==> src/rtl/wgt_feeder.sv <==
// ---------------------------------------------------------------------------
// wgt_feeder
//   Streams NUM_WGT signed weights from a synchronous weight memory into the
//   weight buffer. Each start command captures a base address. The block then
//   issues reads at base_addr + n. A 2-entry FIFO absorbs the one-cycle memory
//   latency and the stall back-pressure, so the stream keeps one weight per
//   cycle when stall is low and can never overflow when stall is high.
// ---------------------------------------------------------------------------
module wgt_feeder #(
    parameter int NUM_WGT = 4,   // weights per start command, 1..255
    parameter int ADDR_W  = 10   // weight-memory address width
) (
    input  logic                     clk,
    input  logic                     rst_n,
    input  logic                     stall,
    input  logic                     start,
    input  logic        [ADDR_W-1:0] base_addr,
    output logic                     mem_ren,
    output logic        [ADDR_W-1:0] mem_addr,
    input  logic signed [7:0]        mem_rdata,
    output logic                     wgt_read,
    output logic signed [7:0]        wgt_input,
    output logic                     busy,
    output logic                     done
);

    // Counters must hold the value NUM_WGT itself. The issue counter stops there.
    localparam int                 CNT_W    = $clog2(NUM_WGT + 1);
    localparam logic [CNT_W-1:0]   NUM_C    = CNT_W'(NUM_WGT);
    localparam logic [CNT_W-1:0]   LAST_C   = CNT_W'(NUM_WGT - 1);

    typedef enum logic [1:0] {
        S_IDLE = 2'd0,
        S_RUN  = 2'd1,
        S_DONE = 2'd2
    } state_e;

    state_e                  state_q,       state_d;
    logic       [ADDR_W-1:0] base_q,        base_d;
    logic       [CNT_W-1:0]  issue_cnt_q,   issue_cnt_d;
    logic       [CNT_W-1:0]  consume_cnt_q, consume_cnt_d;
    logic                    inflight_q;

    // Output FIFO: two entries with a read and a write pointer, plus an occupancy count.
    logic signed [7:0]       fifo_mem_q [2];
    logic                    wr_ptr_q,      wr_ptr_d;
    logic                    rd_ptr_q,      rd_ptr_d;
    logic        [1:0]       fifo_cnt_q,    fifo_cnt_d;

    logic                    push;
    logic                    pop;
    logic        [2:0]       occ_after;

    // FIFO handshake terms. The weight buffer shifts exactly when pop is high.
    always_comb begin
        push      = inflight_q;
        pop       = (fifo_cnt_q != 2'd0) && !stall;
        // pop implies fifo_cnt_q >= 1, so this never underflows
        occ_after = {1'b0, fifo_cnt_q} + {2'b00, inflight_q} - {2'b00, pop};
    end

    // Read issue. A read goes out only if the FIFO still has a free entry
    // when the data returns.
    always_comb begin
        mem_ren  = (state_q == S_RUN) && (issue_cnt_q < NUM_C) && (occ_after < 3'd2);
        mem_addr = base_q + ADDR_W'(issue_cnt_q);
    end

    // FIFO-facing outputs: the FIFO head is presented whenever the FIFO holds data.
    always_comb begin
        wgt_read  = (fifo_cnt_q != 2'd0);
        wgt_input = fifo_mem_q[rd_ptr_q];
    end

    // FSM next-state and status outputs.
    always_comb begin
        // NOTE: every signal assigned here gets a default first; otherwise a
        // path that skips an assignment would infer a latch.
        state_d = state_q;
        busy    = (state_q != S_IDLE);
        done    = (state_q == S_DONE);
        case (state_q)
            S_IDLE: if (start) state_d = S_RUN;
            S_RUN:  if (pop && (consume_cnt_q == LAST_C)) state_d = S_DONE;
            S_DONE: state_d = S_IDLE;   // one cycle only, stall has no effect
            default: state_d = S_IDLE;
        endcase
    end

    // Next-state logic for the base address and the counters. An accepted
    // start resets both counters.
    always_comb begin
        base_d        = base_q;
        issue_cnt_d   = issue_cnt_q;
        consume_cnt_d = consume_cnt_q;
        if ((state_q == S_IDLE) && start) begin
            base_d        = base_addr;
            issue_cnt_d   = '0;
            consume_cnt_d = '0;
        end else begin
            if (mem_ren) issue_cnt_d   = issue_cnt_q + 1'b1;
            if (pop)     consume_cnt_d = consume_cnt_q + 1'b1;
        end
    end

    // Next-state logic for the FIFO pointers and occupancy.
    always_comb begin
        wr_ptr_d   = wr_ptr_q ^ push;
        rd_ptr_d   = rd_ptr_q ^ pop;
        fifo_cnt_d = fifo_cnt_q + {1'b0, push} - {1'b0, pop};
    end

    // State, counters and in-flight flag.
    always_ff @(posedge clk or negedge rst_n) begin
        // NOTE: sequential state uses non-blocking assignments. All registers
        // then update together at the edge, whatever order the statements run in.
        if (!rst_n) begin
            state_q       <= S_IDLE;
            base_q        <= '0;
            issue_cnt_q   <= '0;
            consume_cnt_q <= '0;
            inflight_q    <= 1'b0;
        end else begin
            state_q       <= state_d;
            base_q        <= base_d;
            issue_cnt_q   <= issue_cnt_d;
            consume_cnt_q <= consume_cnt_d;
            inflight_q    <= mem_ren;
        end
    end

    // FIFO storage and pointers. Returning read data is always written, even
    // when stall is high.
    always_ff @(posedge clk or negedge rst_n) begin
        if (!rst_n) begin
            // NOTE: the two FIFO entries are reset on purpose, because the head
            // entry drives wgt_input directly and that output must read 0 during reset.
            for (int i = 0; i < 2; i++) fifo_mem_q[i] <= '0;
            wr_ptr_q   <= 1'b0;
            rd_ptr_q   <= 1'b0;
            fifo_cnt_q <= 2'd0;
        end else begin
            if (push) fifo_mem_q[wr_ptr_q] <= mem_rdata;
            wr_ptr_q   <= wr_ptr_d;
            rd_ptr_q   <= rd_ptr_d;
            fifo_cnt_q <= fifo_cnt_d;
        end
    end

endmodule

==> config.mk <==
export PLATFORM = asap7
export DESIGN_NAME = wgt_feeder
export DESIGN_NICKNAME = d
export VERILOG_FILES = /design/src/rtl/wgt_feeder.sv
export SDC_FILE = /design/constraint.sdc
export NUM_CORES = 1
export LEC_CHECK = 0
export BUFFER_PORTS_ARGS = -buffer_cell BUFx2_ASAP7_75t_R
export CAP_MARGIN = 15
export CORE_ASPECT_RATIO = 2
export CORE_MARGIN = 1.2
export CORE_UTILIZATION = 60
export CORNER = BC
export CTS_BUF_LIST = BUFx8_ASAP7_75t_R
export DETAILED_ROUTE_END_ITERATION = 8
export PLACE_DENSITY = 0.86
export SLEW_MARGIN = 20
export SYNTH_ARGS = -nofsm -noshare
export SYNTH_HDL_FRONTEND = slang
export SYNTH_SLANG_ARGS = --single-unit
==> constraint.sdc <==
# times in ps, capacitances in fF
create_clock -name clk -period 581 [get_ports clk]
set_input_delay 58.1 -clock clk [delete_from_list [all_inputs] [get_ports clk]]
set_output_delay 58.1 -clock clk [all_outputs]
set_load 3 [all_outputs]
* Word level (Yosys, flattened, before mapping) *
Cells that the tools add are included.

storage, ports and cells
  register bits = 39
  input bits = 22
  output and inout bits = 22

operators by class
  add/subtract/negate cells = 7
  order comparisons = 5
  eq/ne operators = 5
  muxes and demuxes = 13
  bitwise logic cells = 4
  reduce and logical (&&, ||, !) cells = 13

operator list
  cell                                                                           count
  8-bit two-way mux                                                              4
  16-bit bitwise mux                                                             1
  3-bit two-way mux                                                              4
  10-bit by 3-bit adder with 10-bit output                                       1
  8-bit demux with 1-bit select                                                  1
  2-bit nonzero test                                                             4
  3-bit by 1-bit adder with 3-bit output (second input constant)                 2
  1-bit logical AND                                                              6
  2-bit greater-or-equal comparator (second input constant)                      2
  2-bit two-way mux                                                              2
  1-bit NOT with 2-bit output                                                    2
  2-bit one-hot mux with 2 select lines                                          1
  2-bit by 1-bit adder with 3-bit output                                         1
  3-bit by 2-bit == test with 1-bit output (second input constant)               1
  3-bit by 2-bit less-than comparator with 1-bit output (second input constant)  1
  3-bit less-than comparator (second input constant)                             1
  3-bit by 1-bit subtractor with 3-bit output                                    1
  2-bit by 1-bit adder with 2-bit output                                         1
  2-bit by 1-bit == test with 1-bit output (second input constant)               1
  2-bit == test (second input constant)                                          1
  2-bit logical NOT                                                              1
  2-bit by 1-bit less-than comparator with 1-bit output (second input constant)  1
  2-bit by 1-bit != test with 1-bit output (second input constant)               1
  2-bit != test (second input constant)                                          1
  other kinds (4)                                                                5

* Longest topological paths before layout *
Gate-level depths: netlist (run 1).

  depth in word-level cells = 7
  gate-level depth with buffers = 6
  mapped depth without buffers = 5

* Worst setup path after synthesis (run 1) *
No wires, ideal clock.

  kind = flip-flop to output port
  start point = register issue_cnt_q[1]
  end point = output mem_addr[5]
  data arrival time = 185.3 ps
  required time = 522.9 ps
  path slack = 337.6 ps
  stages on the path, launching flop included = 5
  cell sequence = DFFASRHQNx1 OA211x2 OR3x2 OR3x2 XOR2x2

between the ends
  cells in the longest elaborated chain, start to end = 1

ends and longest elaborated chain
  what                                      line  RTL
  from (decl)                               40    logic [CNT_W-1:0] issue_cnt_q, issue_cnt_d;
  from (signal assigned)                    126   issue_cnt_q <= issue_cnt_d;
  10-bit by 3-bit adder with 10-bit output  66    mem_addr = base_q + ADDR_W'(issue_cnt_q);
  to (decl)                                 19    output logic [ADDR_W-1:0] mem_addr,

Every way passes these cells.

* Worst setup path in the final report (run 1) *
  start point = register issue_cnt_q[1]
  end point = output mem_addr[6]

Same word-level chain as after synthesis.

==> results.ini, run 1 <==
[sta]
setup_slack_ps = 278
maxSlewHeadroom_pct = 51.8
fin_setup_tns_ps = 0
fin_crit_sh_pct = 52.1
clock_skew_ps = 1.78
tightest_slew_ps = 154
fin_crit_ps = 303
setup_viol = 0
final_hold_viol_count = 0
fmax_ghz = 3.30
drv_slew = 0
rsz0062_at_grt = false
holdWs_ps = 34.3

[finish]
antenna_cells = 0
final_core_util_pct = 79.2
final_cell_area_um2 = 36.4
drive_gt1_share_pct = 32.1
nets = 296
final-instance-count-excl-fill = 344
area_delta_synth_final_pct = 25.3

[setup_path]
crit_path_start_kind = flip-flop
cp_max_fo = 6
critPathLaunch = issue_cnt_q[1]
cp.depth = 6
crit_end = mem_addr[6]
crit_buf_inv = 1
required_ps = 523
arrival_ps = 245
critPathTopFamily = simple AND/OR/NAND/NOR gates
critPathMaxStageDelay_ps = 61
cp_common_cell = OR3x2
critical_path_class = reg -> out
cp-end-kind = output pin
critical_path.cell_chain = OA211x2, OR3x2, OR3x2, NOR2x2, XNOR2x1, BUFx2
r2r_end = base_q[7]
crit_path_top_delay_cell = DFFASRHQNx1
reg2regPathDepth = 3
rr_startpoint = state_q[1]
reg2reg_slack_ps = 395

[clock_network]
cts_tree = built
numCtsBuffers = 5
h-tree-depth = 2
cts.sinks = 39
cts.hold.buffers_added = 0
worstSkewPairLatency_ps = 36
clkTransAtPathRegs_ps = 12
root_buffer = BUFx8
ctsResizeCount = 0
postCtsSetupRepairBufs = 0
clk_path_buf_depth = 2

[placement]
hpwlAfterDp_um = 376
port_buffers = 43
place.gp.congestion = 0.483
place_area_um2 = 35.4
dp_cells = 336
pre_cts_ws_ps = 318

[logic_synthesis]
synth_top_area_share_pct = 50.9
postSynthAreaPerCell_um2 = 0.151
seq_area_frac_synth_pct = 50.9
synth_flop_cell = DFFASRHQNx1
yosys.cell_count.top_type = DFFASRHQNx1
synth_seq_cells = 39
synthCells = 192
synth_top_area_cell = DFFASRHQNx1
synthArstFlopShare_pct = 100
yosysWarnings = 1
synth_top_cells_by_count = DFFASRHQNx1 (39), NOR2x1 (29), AO21x1 (28), INVx1 (16), NAND2x1 (14)
synthTopCellsByArea = DFFASRHQNx1 (51%), NOR2x1 (8.7%), AO21x1 (8.4%), NAND2x1 (4.2%), OA21x2 (4.2%)
syn_area_um2 = 29.0
synth.distinct_cells = 28

[die]
io-pin-count = 44
die_area_um2 = 89.6
core_um2 = 45.9
num_rows = 35
start_util_pct = 63.2
dieWidth_um = 7.32
die_y_um = 12.2

[grt]
grt_use_total_pct = 7.37
grt_max_degree = 40
grt_pass1_wl_um = 861
grt_overflow = 0
grt_pass1_vias = 1990

[hold_path]
holdPathStages = 2
hp-class = in -> reg

[route]
ant_nets = 0
wl_per_cell_um = 1.44
vias = 1900
drcViolationCount = 0
wl_um = 495
first_pass_iters = 2
via_per_inst = 5.52
drt_iter0_drc = 40

[power_and_ir_drop]
power_density_nw_per_um2 = 17700
p_leak_nw = 16.8
irDropWorstVdd_mv = 6.48
total_power_mw = 0.645

[flow_run]
max_cap_viol_count = 0

[status]
status = complete, no violations

## logic make-up after synthesis
logic type / after synthesis / share of synthesized area [%]
AOI/OAI and AO/OA: 47 / 16.0
xor gates and xnor gates: 12 / 6.73
adders and majority gates: 1 / 0.703
buffers and inverters: 23 / 4.17
DFF: 39 / 50.9
other: 1 / 0.151
and+or+nand+nor: 69 / 21.4
## registers in the layout, indices dropped and copies added, names as in the netlist
signal and flops:
inflight_q 1, fifo_mem_q 16, fifo_cnt_q 2, issue_cnt_q 3
state_q 2, wr_ptr_q 1, consume_cnt_q 3, base_q 10
rd_ptr_q 1
## power by group
group	switching [mW]	internal [mW]	total, mW
Combinational	0.154	0.181	0.335
Sequential	0.0652	0.172	0.237
Clock	0.0328	0.0403	0.0731
## routing by layer
metal	GRT usage, %	routed length, um	vias to the layer above
M7	0	0	-
M2	13.5	145	1040
M3	16.3	272	96
M5	3.26	28	0
M6	0	0	0
M1	-	-	740
M4	2.75	49	24
## layout by cell type (no fill, tap or decap)
master	count
AND2x2	5
AND3x1	5
AND4x1	2
AO21x1	28
AO32x1	1
AOI211x1	1
AOI21x1	1
BUFx2	43
BUFx8	5
DFFASRHQNx1	39
FAx1	1
INVx1	18
INVx2	1
NAND2x1	14
NOR2x1	29
NOR2x2	1
OA211x2	1
OA21x2	12
OA222x2	1
OAI21x1	1
OAI22x1	1
OR2x2	5
OR2x4	1
OR3x1	3
OR3x2	3
OR4x1	1
TIEHIx1	39
XNOR2x1	2
XNOR2x2	3
XOR2x2	7
## worst min-delay path by stage
stage | startpoint | end | slack, ps
6_report | base_addr[4] | base_q[4] | 34
5_1_grt | base_addr[3] | base_q[3] | 34
4_1_cts | base_addr[3] | base_q[3] | 35
3_5_place_dp | consume_cnt_q[2] | state_q[1] | 46
3_3_place_gp | consume_cnt_q[2] | state_q[1] | 45
2_1_floorplan | rst_n | base_q[0] | 41
## area by class of cell
type / instances / area, um2
sequential: 39 / 14.8
multi-input combinational: 129 / 13.0
fill: 245 / 9.54
timing repair buffer: 43 / 3.13
tap: 70 / 2.04
tie: 39 / 1.71
clock buffer: 5 / 0.875
inverter: 16 / 0.700
clock inverter: 3 / 0.146
No activity file was read; power rests on OpenSTA's default activity.
==> run 2: changes to the inputs <==
--- a/config.mk
+++ b/config.mk
@@ -9,11 +9,11 @@
 export CAP_MARGIN = 15
 export CORE_ASPECT_RATIO = 2
 export CORE_MARGIN = 1.2
-export CORE_UTILIZATION = 60
+export CORE_UTILIZATION = 57
 export CORNER = BC
 export CTS_BUF_LIST = BUFx8_ASAP7_75t_R
 export DETAILED_ROUTE_END_ITERATION = 8
-export PLACE_DENSITY = 0.86
+export PLACE_DENSITY = 0.83
 export SLEW_MARGIN = 20
 export SYNTH_ARGS = -nofsm -noshare
 export SYNTH_HDL_FRONTEND = slang
==> constraint.sdc (replaced) <==
# times in ps, capacitances in fF
create_clock -name clk -period 290 [get_ports clk]
set_input_delay 29 -clock clk [delete_from_list [all_inputs] [get_ports clk]]
set_output_delay 29 -clock clk [all_outputs]
set_load 3 [all_outputs]
==> results.ini, run 2 (synthesized netlist as in run 1, its figures left out) <==
[sta]
tightest_slew_ps = 153  ; -0.844 ps
fin_crit_sh_pct = 94.4
rsz0062_at_grt = false
fmax_ghz = 3.65
clock_skew_ps = 1.78  ; -0.00232 ps
drv_slew = 0  ; unchanged
maxSlewHeadroom_pct = 52.0  ; +0.26 points
setup_viol = 0  ; unchanged
fin_setup_tns_ps = 0  ; unchanged
fin_crit_ps = 274
holdWs_ps = 5.27  ; -29.0 ps
final_hold_viol_count = 0  ; unchanged

[power_and_ir_drop]
pwr-share-seq_pct = 36.3  ; -0.5 points
p_comb_share_pct = 51.1  ; -0.8 points
intPower_mw = 0.803  ; +100%
p_leak_nw = 17.0  ; +1.0%
p_clk_share_pct = 12.6  ; +1.3 points
power_density_nw_per_um2 = 35600  ; +100%
p_sw_share_pct = 38.4  ; -0.62 points
p_switching_mw = 0.501  ; +99%
irDropWorstVdd_mv = 13.0  ; +100%

[setup_path]
crit_path_top_delay_cell = DFFASRHQNx1
reg2reg_slack_ps = 104  ; -291 ps
arrival_ps = 245  ; about the same
critPathLaunch = issue_cnt_q[1]
cp_common_cell = OR3x2
critPathTopFamily = simple AND/OR/NAND/NOR gates
critPathMaxStageDelay_ps = 61  ; about the same
required_ps = 261  ; -262 ps
cp_max_fo = 6  ; unchanged
cp.depth = 6  ; unchanged
critical_path.cell_chain = OA211x2, OR3x2, OR3x2, NOR2x2, XNOR2x1, BUFx2
r2r_end = base_q[9]
cp-end-kind = output pin
crit_path_start_kind = flip-flop
reg2regPathDepth = 3  ; unchanged
rr_startpoint = state_q[1]
critical_path_class = reg -> out
crit_buf_inv = 1  ; unchanged

[clock_network]
postCtsSetupRepairBufs = 0  ; unchanged
cts.hold.buffers_added = 0  ; unchanged
numCtsBuffers = 5  ; unchanged
worstSkewPairLatency_ps = 36  ; about the same
cts_tree = built
ctsResizeCount = 0  ; unchanged
clk_path_buf_depth = 2  ; unchanged
cts.sinks = 39  ; unchanged
h-tree-depth = 2  ; unchanged
root_buffer = BUFx8
clkTransAtPathRegs_ps = 12  ; about the same

[route]
wl_um = 467  ; -5.7%
m3WireLength_um = 244  ; -10%
m2Wirelength_um = 154  ; +6.2%
first_pass_iters = 2  ; unchanged
via_per_inst = 5.35  ; -3.1%
drt_iter0_drc = 66  ; +65%
vias = 1851  ; -2.6%
drcViolationCount = 0  ; unchanged
top_layer_used = M5
m4_length_um = 33  ; -33%
wl_per_cell_um = 1.35  ; -6.2%
ant_nets = 0  ; unchanged

[finish]
nets = 296  ; unchanged
nFillCells = 247  ; +0.82%
final_cell_mix = BUFx2 (43), DFFASRHQNx1 (39), TIEHIx1 (39), NOR2x1 (29), AO21x1 (28)
final_cell_area_um2 = 36.6  ; +0.60%
largest_register = fifo_mem_q
top_regs = fifo_mem_q (16), base_q (10)
layout_commonest_cell = BUFx2
drive_gt1_share_pct = 32.8  ; +0.73 points
final-instance-count-excl-fill = 346  ; +0.58%
largest_register_ff_count = 16  ; unchanged
area_delta_synth_final_pct = 26.1
final_core_util_pct = 75.8  ; -3.4 points
antenna_cells = 0  ; unchanged

[die]
dieWidth_um = 7.45  ; +1.7%
io-pin-count = 44  ; unchanged
num_rows = 36  ; +2.9%
die_area_um2 = 93.0  ; +3.9%
die_y_um = 12.5  ; +2.1%
core_um2 = 48.3  ; +5.1%
start_util_pct = 60.1  ; -3.1 points

[placement]
place_area_um2 = 35.4  ; +0.16%
dp_cells = 338  ; +0.60%
place.gp.congestion = 0.485  ; +0.46%
port_buffers = 43  ; unchanged
hpwlAfterDp_um = 370  ; -1.5%

[grt]
grt_pass1_wl_um = 814  ; -5.5%
grt_use_total_pct = 6.59  ; -0.78 points
grt_pass1_vias = 1881  ; -5.5%
grt_max_degree = 40  ; unchanged
grt_overflow = 0  ; unchanged

[hold_path]
holdPathStages = 2  ; unchanged
hp-class = in -> reg
whs_endpoint = base_q[0]
hp-start = base_addr[0]

[status]
status = complete, no violations

[flow_run]
max_cap_viol_count = 0  ; unchanged

[run 2: changes by cell type in the layout (fill, tap and decap cells not counted)]
cell | before | now
BUFx8 | 5 | 6
INVx1 | 18 | 16
INVx3 | 0 | 1
[run 2: final cells by class]
| type | count | area [um2] | area share (%) |
|---|---|---|---|
| Clock buffer | 6 | 1.05 | 2.87 |
| Inverter | 16 | 0.700 | 1.91 |
| Clock inverter | 2 | 0.131 | 0.358 |
| Timing Repair Buffer | 43 | 3.13 | 8.56 |
| Tie cell | 39 | 1.71 | 4.66 |
| Sequential cell | 39 | 14.8 | 40.4 |
| Multi-Input combinational cell | 129 | 13.0 | 35.5 |
| Tap cell | 72 | 2.10 | 5.73 |
[run 2: power by group through the flow]
stage               Clock (mW)  Combinational (mW)  Sequential (mW)
floorplan                    0               0.558            0.450
global placement             0               0.664            0.477
detailed placement           0               0.667            0.479
CTS                      0.166               0.671            0.475
global route             0.170               0.700            0.484
finish                   0.164               0.666            0.474
[run 2: how the worst max path moves through the flow]
stage / endpoint / slack, ps
2_1_floorplan: mem_addr[5] / 76
5_1_grt: mem_addr[6] / 12
4_1_cts: mem_addr[6] / 17
3_5_place_dp: mem_addr[6] / 56
3_3_place_gp: mem_addr[6] / 58
6_report: mem_addr[6] / 16
[run 2: per-stage QoR]
stage | worst slack [ps] | power (mW)
after global routing | 11.8 | 1.35
after floorplan | 75.7 | 1.01
after global placement | 58.1 | 1.14
final | 16.3 | 1.30
after CTS | 16.8 | 1.31
after detailed placement | 56.0 | 1.15
[run 2: routing by layer]
metal,vias up,GRT usage [%]
M1,742,-
M2,990,11.9
M6,0,0
M4,29,2.30
M5,0,3.45
M7,-,0
M3,90,14.5
==> run 3: changes to the inputs <==
--- a/config.mk
+++ b/config.mk
@@ -13,6 +13,7 @@
 export CORNER = BC
 export CTS_BUF_LIST = BUFx8_ASAP7_75t_R
 export DETAILED_ROUTE_END_ITERATION = 8
+export GPL_TIMING_DRIVEN = 0
 export PLACE_DENSITY = 0.83
 export SLEW_MARGIN = 20
 export SYNTH_ARGS = -nofsm -noshare
==> results.ini, run 3 (synthesized netlist as in run 1, its figures left out) <==
[status]
status = complete, no violations

[setup_path]
rr_startpoint = inflight_q
critical_path_class = reg -> out
cp-end-kind = output pin
r2r_end = issue_cnt_q[0]
crit_path_start_kind = flip-flop
critPathMaxStageDelay_ps = 61  ; about the same
cp_common_cell = OR3x2
arrival_ps = 246  ; +2 ps
reg2regPathDepth = 5  ; +2
critical_path.cell_chain = OA211x2, OR3x2, OR3x2, NOR2x2, XNOR2x1, BUFx2
reg2reg_slack_ps = 117  ; +13 ps
required_ps = 261  ; about the same
crit_path_top_delay_cell = DFFASRHQNx1
cp_max_fo = 6  ; unchanged

[route]
wl_um = 504  ; +7.9%
m2Wirelength_um = 152  ; -1.3%
wl_per_cell_um = 1.43  ; +5.8%
m3WireLength_um = 280  ; +15%
drcViolationCount = 0  ; unchanged
ant_nets = 0  ; unchanged
via_per_inst = 5.43  ; +1.5%
drt_iter0_drc = 31  ; -53%
first_pass_iters = 2  ; unchanged
vias = 1917  ; +3.6%
m4_length_um = 33  ; unchanged

[finish]
largest_register = fifo_mem_q
nFillCells = 278  ; +13%
area_delta_synth_final_pct = 27.3
final-instance-count-excl-fill = 353  ; +2.0%
largest_register_ff_count = 16  ; unchanged
antenna_cells = 0  ; unchanged
layout_commonest_cell = BUFx2
top_regs = fifo_mem_q (16), base_q (10)
seqCellArea_um2 = 14.8  ; unchanged
nets = 303  ; +2.4%
multi_input_area_um2 = 13.0  ; unchanged
final_cell_mix = BUFx2 (50), DFFASRHQNx1 (39), TIEHIx1 (39), NOR2x1 (29), AO21x1 (28)
drive_gt1_share_pct = 33.8  ; +0.96 points

[sta]
tightest_slew_ps = 131  ; -22.0 ps
fin_crit_ps = 275  ; +1.73 ps
final_hold_viol_count = 0  ; unchanged
drv_slew = 0  ; unchanged
setup_viol = 0  ; unchanged
fin_setup_tns_ps = 0  ; unchanged
fmax_ghz = 3.63  ; -0.63%
clock_skew_ps = 1.56  ; -0.222 ps
fin_crit_sh_pct = 95.0  ; +0.60 points
maxSlewHeadroom_pct = 58.9  ; +6.9 points
rsz0062_at_grt = false

[hold_path]
hp-start = base_addr[5]
whs_endpoint = base_q[5]
holdPathStages = 2  ; unchanged
hp-class = in -> reg

[flow_run]
max_cap_viol_count = 0  ; unchanged

[die]
start_util_pct = 60.1  ; unchanged
die_y_um = 12.5  ; unchanged
die_area_um2 = 93.0  ; unchanged
dieWidth_um = 7.45  ; unchanged
core_um2 = 48.3  ; unchanged
num_rows = 36  ; unchanged
io-pin-count = 44  ; unchanged

[placement]
dp_cells = 345  ; +2.1%
hpwlAfterDp_um = 401  ; +8.4%
place.gp.congestion = 0.496  ; +2.1%
port_buffers = 43  ; unchanged

[power_and_ir_drop]
p_sw_share_pct = 38.9  ; +0.43 points
p_leak_nw = 17.2  ; +0.95%
p_comb_share_pct = 53.6  ; +2.5 points
p_switching_mw = 0.507  ; +1.2%
p_clk_share_pct = 11.2  ; -1.4 points
irDropWorstVdd_mv = 11.7  ; -10%
intPower_mw = 0.798  ; -0.65%
pwr-share-seq_pct = 35.2  ; -1.1 points
power_density_nw_per_um2 = 35300  ; -0.90%

[clock_network]
cts.hold.buffers_added = 0  ; unchanged
cts_tree = built
postCtsSetupRepairBufs = 0  ; unchanged
ctsResizeCount = 0  ; unchanged
cts.sinks = 39  ; unchanged
h-tree-depth = 2  ; unchanged
clk_path_buf_depth = 2  ; unchanged
numCtsBuffers = 5  ; unchanged
root_buffer = BUFx8
clkTransAtPathRegs_ps = 12  ; about the same
worstSkewPairLatency_ps = 36  ; about the same

[grt]
grt_use_total_pct = 7.18  ; +0.59 points
grt_pass1_wl_um = 869  ; +6.8%
grt_max_degree = 40  ; unchanged
grt_pass1_vias = 2006  ; +6.6%
grt_overflow = 0  ; unchanged

run 3: changes by cell type in the layout (fill, tap and decap cells not counted), sizes merged:
cell,previous run,this run
BUF,49,55
INV,18,19
run 3: metrics by stage:
stage	utilization, %	hold slack (ps)	setup WS [ps]	area (um2)	total power [mW]
floorplan	-	12.1	75.7	30.7	1.01
global placement	74.4	43.8	54.8	35.9	1.16
finish	76.5	5.09	14.5	37.0	1.31
detailed placement	74.4	44.0	54.3	35.9	1.17
CTS	76.5	4.84	14.0	37.0	1.31
global route	76.5	4.48	7.80	37.0	1.35
run 3: layout make-up:
class                           instances  share of cell area [%]
Tap cell                               72                    5.68
Clock buffer                            5                    2.37
Timing Repair Buffer                   43                    8.48
Buffer                                  7                    1.38
Clock inverter                          3                   0.394
Sequential cell                        39                    40.0
Multi-Input combinational cell        129                    35.2
Tie cell                               39                    4.62
Inverter                               16                    1.89
run 3: worst max-delay path by stage:
stage | endpoint | startpoint | slack, ps | cells after the start
4_1_cts | mem_addr[6] | issue_cnt_q[1] | 14 | 6
2_1_floorplan | mem_addr[5] | issue_cnt_q[1] | 76 | 4
3_5_place_dp | mem_addr[6] | issue_cnt_q[1] | 54 | 6
6_report | mem_addr[6] | issue_cnt_q[1] | 15 | 6
3_3_place_gp | mem_addr[6] | issue_cnt_q[1] | 55 | 6
5_1_grt | mem_addr[6] | issue_cnt_q[1] | 8 | 6
run 3: routing by layer:
layer | vias to the layer above | share of wire (%) | track usage, %
M3 | 104 | 56 | 16.5
M2 | 1031 | 30 | 12.3
M6 | 0 | 0 | 0
M5 | 0 | 7.3 | 4.03
M7 | - | 0 | 0
M1 | 754 | - | -
M4 | 28 | 6.5 | 2.04
run 3: power by group through the flow:
| stage | clock network [mW] | logic [mW] | registers, mW |
|---|---|---|---|
| final | 0.146 | 0.700 | 0.460 |
| after detailed placement | 0 | 0.702 | 0.463 |
| after global routing | 0.153 | 0.735 | 0.467 |
| after global placement | 0 | 0.696 | 0.461 |
| after CTS | 0.148 | 0.705 | 0.460 |
| after floorplan | 0 | 0.558 | 0.450 |
run 3: worst max-delay path: cells and delay by family, from the launching register on:
family | cells | cell delay, ps
flip-flops | 1 | 61
XOR/XNOR | 1 | 16
AO/OA/AOI/OAI | 1 | 40
AND/OR/NAND/NOR | 3 | 72
buffers and inverters | 1 | 19
